<file path="config.mk">
export PLATFORM = ihp-sg13g2
export DESIGN_NAME = instr_fetch_flat
export DESIGN_NICKNAME = d
export VERILOG_FILES = /design/src/rtl/instr_fetch_if.sv /design/src/rtl/instr_fetch.sv /design/src/flat_wrapper.sv
export SDC_FILE = /design/constraint.sdc
export NUM_CORES = 1
export LEC_CHECK = 0
export BUFFER_PORTS_ARGS = -buffer_cell sg13g2_buf_4
export CAP_MARGIN = 20
export CORE_ASPECT_RATIO = 0.7
export CORE_UTILIZATION = 46
export DETAILED_ROUTE_END_ITERATION = 16
export GPL_TIMING_DRIVEN = 0
export HOLD_SLACK_MARGIN = 0.12
export PLACE_DENSITY = 0.78
export RECOVER_POWER = 50
export SYNTH_ARGS = -nofsm -noshare
export SYNTH_HDL_FRONTEND = slang
export SYNTH_SLANG_ARGS = --single-unit
export TNS_END_PERCENT = 20
</file>
<file path="constraint.sdc">
create_clock -name clk -period 1.19 [get_ports clk]
set_input_delay 0.238 -clock clk [delete_from_list [all_inputs] [get_ports clk]]
set_output_delay 0.238 -clock clk [all_outputs]
set_load 0.02 [all_outputs]
</file>
<file path="src/rtl/instr_fetch_if.sv">
// Fetch-unit bus: ROM request/response, decoder valid/ready and execute-stage redirect.
interface instr_fetch_if #(
    parameter int DATA_WIDTH = 32,
    parameter int ADDR_WIDTH = 32
);
    logic                  rom_en;
    logic [ADDR_WIDTH-1:0] rom_addr;
    logic [DATA_WIDTH-1:0] rom_rdata;
    logic                  rom_valid;
    logic [DATA_WIDTH-1:0] instr;
    logic [ADDR_WIDTH-1:0] pc;
    logic                  instr_valid;
    logic                  instr_ready;
    logic                  redirect;
    logic [ADDR_WIDTH-1:0] redirect_pc;

    modport master (
        output rom_en, rom_addr, instr, pc, instr_valid,
        input  rom_rdata, rom_valid, instr_ready, redirect, redirect_pc
    );

    modport slave (
        input  rom_en, rom_addr, instr, pc, instr_valid,
        output rom_rdata, rom_valid, instr_ready, redirect, redirect_pc
    );
endinterface

</file>
<file path="src/rtl/instr_fetch.sv">
// Instruction fetch: PC register, single-outstanding ROM reads, registered
// instr/pc handoff to decode, and redirect with in-flight fetch discard.
module instr_fetch #(
    parameter int                    DATA_WIDTH = 32,
    parameter int                    ADDR_WIDTH = 32,
    parameter logic [ADDR_WIDTH-1:0] RESET_PC   = '0,
    parameter logic [DATA_WIDTH-1:0] NOP_INSTR  = 32'h0000_0013
) (
    input  logic          clk,
    input  logic          rst,
    instr_fetch_if.master bus
);
    typedef enum logic [1:0] {REQ, WAIT, HOLD} state_e;

    state_e                state_q, state_d;
    logic [ADDR_WIDTH-1:0] fetch_pc_q, fetch_pc_d;
    logic                  flush_q, flush_d;
    logic [DATA_WIDTH-1:0] instr_q, instr_d;
    logic [ADDR_WIDTH-1:0] pc_q, pc_d;
    logic                  instr_valid_q, instr_valid_d;
    logic [ADDR_WIDTH-1:0] redir_target;

    assign redir_target = bus.redirect_pc & ~ADDR_WIDTH'(3);

    always_comb begin
        state_d       = state_q;
        fetch_pc_d    = fetch_pc_q;
        flush_d       = flush_q;
        instr_d       = instr_q;
        pc_d          = pc_q;
        instr_valid_d = instr_valid_q;
        bus.rom_en    = 1'b0;
        unique case (state_q)
            REQ: begin
                bus.rom_en = !bus.redirect;
                if (bus.redirect) begin
                    fetch_pc_d = redir_target;
                end else begin
                    state_d = WAIT;
                end
            end
            WAIT: begin
                // A redirect coinciding with the response drops the word
                // immediately, so no flush needs to be remembered.
                if (bus.rom_valid && bus.redirect) begin
                    flush_d    = 1'b0;
                    fetch_pc_d = redir_target;
                    state_d    = REQ;
                end else if (bus.rom_valid) begin
                    if (flush_q) begin
                        flush_d = 1'b0;
                        state_d = REQ;
                    end else begin
                        instr_d       = bus.rom_rdata;
                        pc_d          = fetch_pc_q;
                        instr_valid_d = 1'b1;
                        state_d       = HOLD;
                    end
                end else if (bus.redirect) begin
                    fetch_pc_d = redir_target;
                    flush_d    = 1'b1;
                end
            end
            HOLD: begin
                if (bus.redirect || bus.instr_ready) begin
                    instr_valid_d = 1'b0;
                    instr_d       = NOP_INSTR;
                    fetch_pc_d    = bus.redirect ? redir_target
                                                 : fetch_pc_q + ADDR_WIDTH'(4);
                    state_d       = REQ;
                end
            end
            default: state_d = REQ;
        endcase
    end

    always_ff @(posedge clk) begin
        if (rst) begin
            state_q       <= REQ;
            fetch_pc_q    <= RESET_PC;
            flush_q       <= 1'b0;
            instr_q       <= NOP_INSTR;
            pc_q          <= RESET_PC;
            instr_valid_q <= 1'b0;
        end else begin
            state_q       <= state_d;
            fetch_pc_q    <= fetch_pc_d;
            flush_q       <= flush_d;
            instr_q       <= instr_d;
            pc_q          <= pc_d;
            instr_valid_q <= instr_valid_d;
        end
    end

    assign bus.rom_addr    = fetch_pc_q;
    assign bus.instr       = instr_q;
    assign bus.pc          = pc_q;
    assign bus.instr_valid = instr_valid_q;
endmodule

</file>
<file path="src/flat_wrapper.sv">
// flat-port wrapper written by rule: the top's interface ports become plain ports
module instr_fetch_flat 
#(
    parameter int                    DATA_WIDTH = 32,
    parameter int                    ADDR_WIDTH = 32,
    parameter logic [ADDR_WIDTH-1:0] RESET_PC   = '0,
    parameter logic [DATA_WIDTH-1:0] NOP_INSTR  = 32'h0000_0013
)
  (clk, rst, bus_rom_en, bus_rom_addr, bus_instr, bus_pc, bus_instr_valid, bus_rom_rdata, bus_rom_valid, bus_instr_ready, bus_redirect, bus_redirect_pc);
  instr_fetch_if #(.DATA_WIDTH(DATA_WIDTH), .ADDR_WIDTH(ADDR_WIDTH)) bus_i ();
  input  logic clk;
  input  logic rst;
  output wire logic [$bits(bus_i.rom_en)-1:0] bus_rom_en;
  output wire logic [$bits(bus_i.rom_addr)-1:0] bus_rom_addr;
  output wire logic [$bits(bus_i.instr)-1:0] bus_instr;
  output wire logic [$bits(bus_i.pc)-1:0] bus_pc;
  output wire logic [$bits(bus_i.instr_valid)-1:0] bus_instr_valid;
  input wire logic [$bits(bus_i.rom_rdata)-1:0] bus_rom_rdata;
  input wire logic [$bits(bus_i.rom_valid)-1:0] bus_rom_valid;
  input wire logic [$bits(bus_i.instr_ready)-1:0] bus_instr_ready;
  input wire logic [$bits(bus_i.redirect)-1:0] bus_redirect;
  input wire logic [$bits(bus_i.redirect_pc)-1:0] bus_redirect_pc;
  assign bus_rom_en = bus_i.rom_en;
  assign bus_rom_addr = bus_i.rom_addr;
  assign bus_instr = bus_i.instr;
  assign bus_pc = bus_i.pc;
  assign bus_instr_valid = bus_i.instr_valid;
  assign bus_i.rom_rdata = bus_rom_rdata;
  assign bus_i.rom_valid = bus_rom_valid;
  assign bus_i.instr_ready = bus_instr_ready;
  assign bus_i.redirect = bus_redirect;
  assign bus_i.redirect_pc = bus_redirect_pc;
  instr_fetch #(.DATA_WIDTH(DATA_WIDTH), .ADDR_WIDTH(ADDR_WIDTH), .RESET_PC(RESET_PC), .NOP_INSTR(NOP_INSTR)) u_core (.clk(clk), .rst(rst), .bus(bus_i));
endmodule
</file>
# --- After elaboration in Yosys (flattened, before gate mapping) ---
# Cells that the tools add are included.
totals:
  mem_bits_rw: 0
  latch_bits: 0
  inputBits: 69
  romBits: 0
  out_inout_bits: 98
  mem_count: 0
  regBits: 100
  word_cells: 56
classes:
  div_mod_pow: 0
  order_cmp: 0
  n_mux: 26
  n_eq_ne: 9
  multipliers: 0
  n_reduce_logical: 12
  add_sub_neg: 1
  shifts: 0
  n_bitwise: 2
op_table:
  columns: ["cell", "count"]
  rows:
  - ["$mux 32", 9]
  - ["$pmux 32 s3", 1]
  - ["$pmux 32 s2", 1]
  - ["$add 32x3->32 const B", 1]
  - ["$mux 2", 5]
  - ["$mux 1", 8]
  - ["$ne 2x2->1 const B", 4]
  - ["$ne 3x2->1 const B", 2]
  - ["$pmux 2 s3", 1]
  - ["$reduce_and 3->1", 2]
  - ["$reduce_bool 3->1", 2]
  - ["$reduce_and 5->1", 1]
  - ["$reduce_and 4->1", 1]
  - ["$eq 2x1->1 const B", 1]
  - ["$eq 2x2->1 const B", 1]
  - ["$logic_not 2->1", 1]
  - ["$ne 2x1->1 const B", 1]
  - ["$not 1->1", 2]
  - ["$pmux 1 s2", 1]
  - ["$reduce_and 2->1", 1]
  - ["$reduce_bool 2->1", 1]
  - ["$logic_and 1x1->1", 1]
  - ["$logic_not 1->1", 1]
  - ["$logic_or 1x1->1", 1]

# --- Logic depth before layout (Yosys ltp) ---
logic_depth:
  word_depth: 4
  ltp_mapped: 9
  ltp_nobuf: 5

# --- Worst setup path after synthesis ---
# No wires, ideal clock.
synth_timing:
  path_type: "register -> register"
  start: "register u_core.fetch_pc_q[10] (netlist: u_core.bus.rom_addr[10])"
  end: "register u_core.fetch_pc_q[27] (netlist: u_core.bus.rom_addr[27])"
  path_stages_with_launch: 7
  n_path_buf: 1
  slack_ps: -201
  arrival_ps: 1253
  synth_period_minus_slack_ps: 1391
  required_ps: 1052
  setup_time_ps: 138
  cell_sequence: "dfrbpq_1 > buf_8 > nand4_1 > nor4_2 > nand4_1 > xor2_1 > a221oi_1"
synth_between:
  elab_chain_len: 4
synth_rtl:
  columns: ["element", "line_no", "source"]
  rows:
  - ["start, declared", "instr_fetch.sv:16", "logic [ADDR_WIDTH-1:0] fetch_pc_q, fetch_pc_d;"]
  - ["start signal, assigned", "instr_fetch.sv:87", "fetch_pc_q <= fetch_pc_d;"]
  - ["$add 32x3->32", "instr_fetch.sv:69", ": fetch_pc_q + ADDR_WIDTH'(4);"]
  - ["$mux 32", "instr_fetch.sv:68", "fetch_pc_d = bus.redirect ? redir_target"]
  - ["$mux 32", "instr_fetch.sv:65", "if (bus.redirect || bus.instr_ready) begin"]
  - ["$pmux 32 s3", "instr_fetch.sv:33", "unique case (state_q)"]
# No other way between the ends. The select of a mux whose other input is x is not followed.
# A chain may end at the register's enable or synchronous reset.

# --- Worst setup path after layout ---
layout_timing:
  start: "register u_core.state_q[1]"
  end: "register u_core.fetch_pc_q[16] (netlist: u_core.bus.rom_addr[16])"
layout_between:
  elab_chain_len: 3
  word_cells_on_any_way: 8
  classes_between: "eq/ne: 4; mux: 1; reduce/logical: 3"
layout_rtl:
  columns: ["element", "line_no", "source"]
  rows:
  - ["start, declared", "instr_fetch.sv:15", "state_e state_q, state_d;"]
  - ["start signal, assigned", "instr_fetch.sv:86", "state_q <= state_d;"]
  - ["$eq 2x1->1 (tied with other cells)", "instr_fetch.sv:33", null]
  - ["$ne 3x2->1 (no source line) (tied with other cells)", null, null]
  - ["$reduce_and 3->1 (no source line)", null, null]
# Several ways; a longest one is shown, not always the timed one.

==> qor.csv <==
stage,metric,value,unit
final_layout,finalNetCount,1062,
final_layout,drive_gt1_share,27.04,%
sta,post-route-min-period,1.469,ns
pwr,pwr-share-seq,53.7,%
setup_path,cp-end-kind,register,
status,status,"complete, but fails checks",
placement,place_inst,902,
min_path,hold_class,primary input to register,
sta,skew,0.008610,ns
die,taps,0,
die,io-pin-count,167,
pwr,p_total,8878,uW
pwr,clkPwrFrac,35.5,%
sta,clock.fmax,680.9,MHz
final_layout,finalInstanceArea,0.01517,mm2
detailed_routing,wl_per_cell,32.80,um
global_routing,grt_pass1_wl,43.36,mm
sta,relSlewSlack,87.81,%
detailed_routing,drt_iter0_drc,702,
die,core-area,0.01997,mm2
setup_path,cp_data_required_time,1.35,ns
setup_path,path_class,register to register,
logic_synthesis,ys_top_cells_by_area,"dfrbpq_1 (52%), nand2_1 (6.2%), a21oi_1 (5.9%)",
job,cap_violations,0,
pwr,p_sw,1656,uW
setup_path,worstSetupStartpointType,register,
sta,rsz0062_at_grt,true,
detailed_routing,drt_first_pass_iters,5,
detailed_routing,ant_nets,0,
final_layout,antenna_cells,0,
pwr,irDropWorstVdd,0.01065,V
status,violations,"max-fanout violations, negative setup slack",
final_layout,final_cell_mix,"buf_1 (145), buf_4 (116), tiehi (100)",
clocking,cts_buffer_depth,2,
pwr,comb_power_share,10.8,%
global_routing,grt_overflow_total,0,
detailed_routing,drc,0,
pwr,power.density,585.1,mW/mm2
setup_path,cp.arrival,1.63,ns
logic_synthesis,yosysTopAreaCell,dfrbpq_1,
placement,place_congestion,0.5551,
clocking,clk_pin_slew,0.03,ns
setup_path,crit_fanout,6,
clocking,cts_tree,done,
pwr,switching_share,18.66,%
detailed_routing,num_vias,6467,
final_layout,final_common_cell,buf_1,
pwr,p_leak,0.4478,uW
logic_synthesis,netlist_instances,599,
logic_synthesis,synth.top_cell.area_share,51.97,%
clocking,clock_sinks,100,
sta,final-hold-violation-count,0,
logic_synthesis,ys_warn_count,1,
clocking,cts_buffers,17,
die,dieArea,0.03190,mm2
sta,drv_fanout,1,
detailed_routing,routed_wl,32.99,mm
clocking,root_buffer,buf_8,
global_routing,grt_pass1_vias,5923,
detailed_routing,via_per_inst,6.428,
die,rows,31,
placement,dp.final_hpwl,22.06,mm
sta,fin_hold_ws,0.1297,ns
sta,post-route-period-util,123.4,%
sta,setup_viol_count_final,64,
sta,drv_slew,0,
sta,layout_setup_ws,-0.2786,ns
logic_synthesis,ys_seq_area_share,51.97,%
logic_synthesis,synth.distinct_cells,31,
clocking,clock_latency,0.31,ns
final_layout,areaGrowthSynthToFinish,60.95,%
die,die_h,154.8,um
die,die_w,206.1,um
placement,dpl_cell_area,0.01288,mm2
logic_synthesis,netlist_area,0.009428,mm2
die,initial_utilization,47.21,%
placement,numPortBuffers,162,
global_routing,antenna_found_initial,0,
clocking,h-tree-depth,4,
global_routing,grt_max_degree,17,
global_routing,grtUsageTotal,12.10,%
pwr,p_int,7221,uW
logic_synthesis,ys_ff_latch,100,
final_layout,stdcell_count,1006,
sta,worst_pin_slew,0.3058,ns
logic_synthesis,synth_area_per_cell,15.74,um2
[what timing repair did]
| action | 4_1_cts | 5_1_grt |
|---|---|---|
| gates resized for setup | 120 | 83 |
| setup buffers | 46 | 28 |
| endpoints found under the hold margin | 4 | 3 |
| hold buffers | 4 | 3 |
| endpoints found under the setup margin | 98 | 91 |
| pin swaps | 41 | 52 |
[cells in the mapped netlist]
master	number
a21o_1	8
a21oi_1	61
a221oi_1	10
a22oi_1	37
and2_1	20
and3_1	3
and4_1	11
buf_1	45
buf_2	10
buf_4	3
buf_8	1
dfrbpq_1	100
inv_1	18
mux2_1	4
nand2_1	80
nand2b_1	14
nand2b_2	1
nand3_1	17
nand3b_1	1
nand4_1	8
nor2_1	58
nor2b_1	8
nor3_1	19
nor4_1	12
nor4_2	3
o21ai_1	36
or2_1	4
or3_1	2
or4_1	3
tiehi	1
xor2_1	1
[metal layers]
layer,vias to the layer above,track usage [%],wire [um]
Metal1,2871,-,-
Metal2,2984,29.58,15430
Metal3,558,18.78,13440
Metal4,54,0.5197,3482
Metal5,-,0.6631,647
[power by group through the flow]
stage | Combinational [uW] | Clock, uW | Sequential (uW)
finish | 961 | 3150 | 4760
global route | 1020 | 3310 | 4770
CTS | 849 | 3180 | 4760
detailed placement | 747 | 0 | 4790
global placement | 698 | 0 | 4790
floorplan | 306 | 0 | 4830
[worst max-delay path: stages (launching register included)]
cell and delay (ns):
dfrbpq_2 0.20, buf_8 0.08, nand2b_1 0.11, buf_8 0.11
nor4_2 0.19, buf_4 0.17, buf_2 0.08, buf_8 0.08
and4_1 0.16, nand2b_1 0.08, a221oi_1 0.09
[area by class of cell]
type	instances	area (um2)
multi-input cells	421	4189
plain buffers	54	787.5
clock inverters	12	65.32
clock buffers	20	771.1
inverters	18	105.2
fillers	791	4794
repair buffers	281	3591
tie cells	100	725.8
flip-flops and latches	100	4939
[registers in the layout, summed over array words and instances, names as in the netlist]
register / cells
u_core.bus.instr: 32
u_core.bus.instr_valid: 1
u_core.bus.pc: 32
u_core.bus.rom_addr: 32
u_core.flush_q: 1
u_core.state_q: 2
[final timing paths]
kind,startpoint,to,depth (start not counted),slack [ns]
max,u_core.state_q[1],u_core.bus.rom_addr[16],10,-0.28
min,bus_rom_rdata[3],u_core.bus.instr[3],3,0.13
max reg2reg,u_core.state_q[1],u_core.bus.rom_addr[16],10,-0.28
min reg2reg,u_core.bus.pc[13],u_core.bus.pc[13],2,0.30
[through the flow]
stage / setup TNS [ns] / worst slack (ns) / util, %
after global routing: -9.737 / -0.3512 / 75.99
final: -5.753 / -0.2786 / 75.99
after floorplan: -1.012 / -0.1266 / -
after CTS: -2.361 / -0.1918 / 73.93
after detailed placement: -47.52 / -0.8024 / 64.51
after global placement: -20.51 / -0.3861 / 62.98
[cell families after synthesis]
logic type | synth area share (%)
multiplexers | 0.7699
AO/OA/AOI/OAI | 16.21
XOR/XNOR | 0.1540
flip-flops | 51.97
AND/OR/NAND/NOR | 24.64
buffers and inverters | 6.179
other | 0.07699
Power figures use the tool's default switching activity.
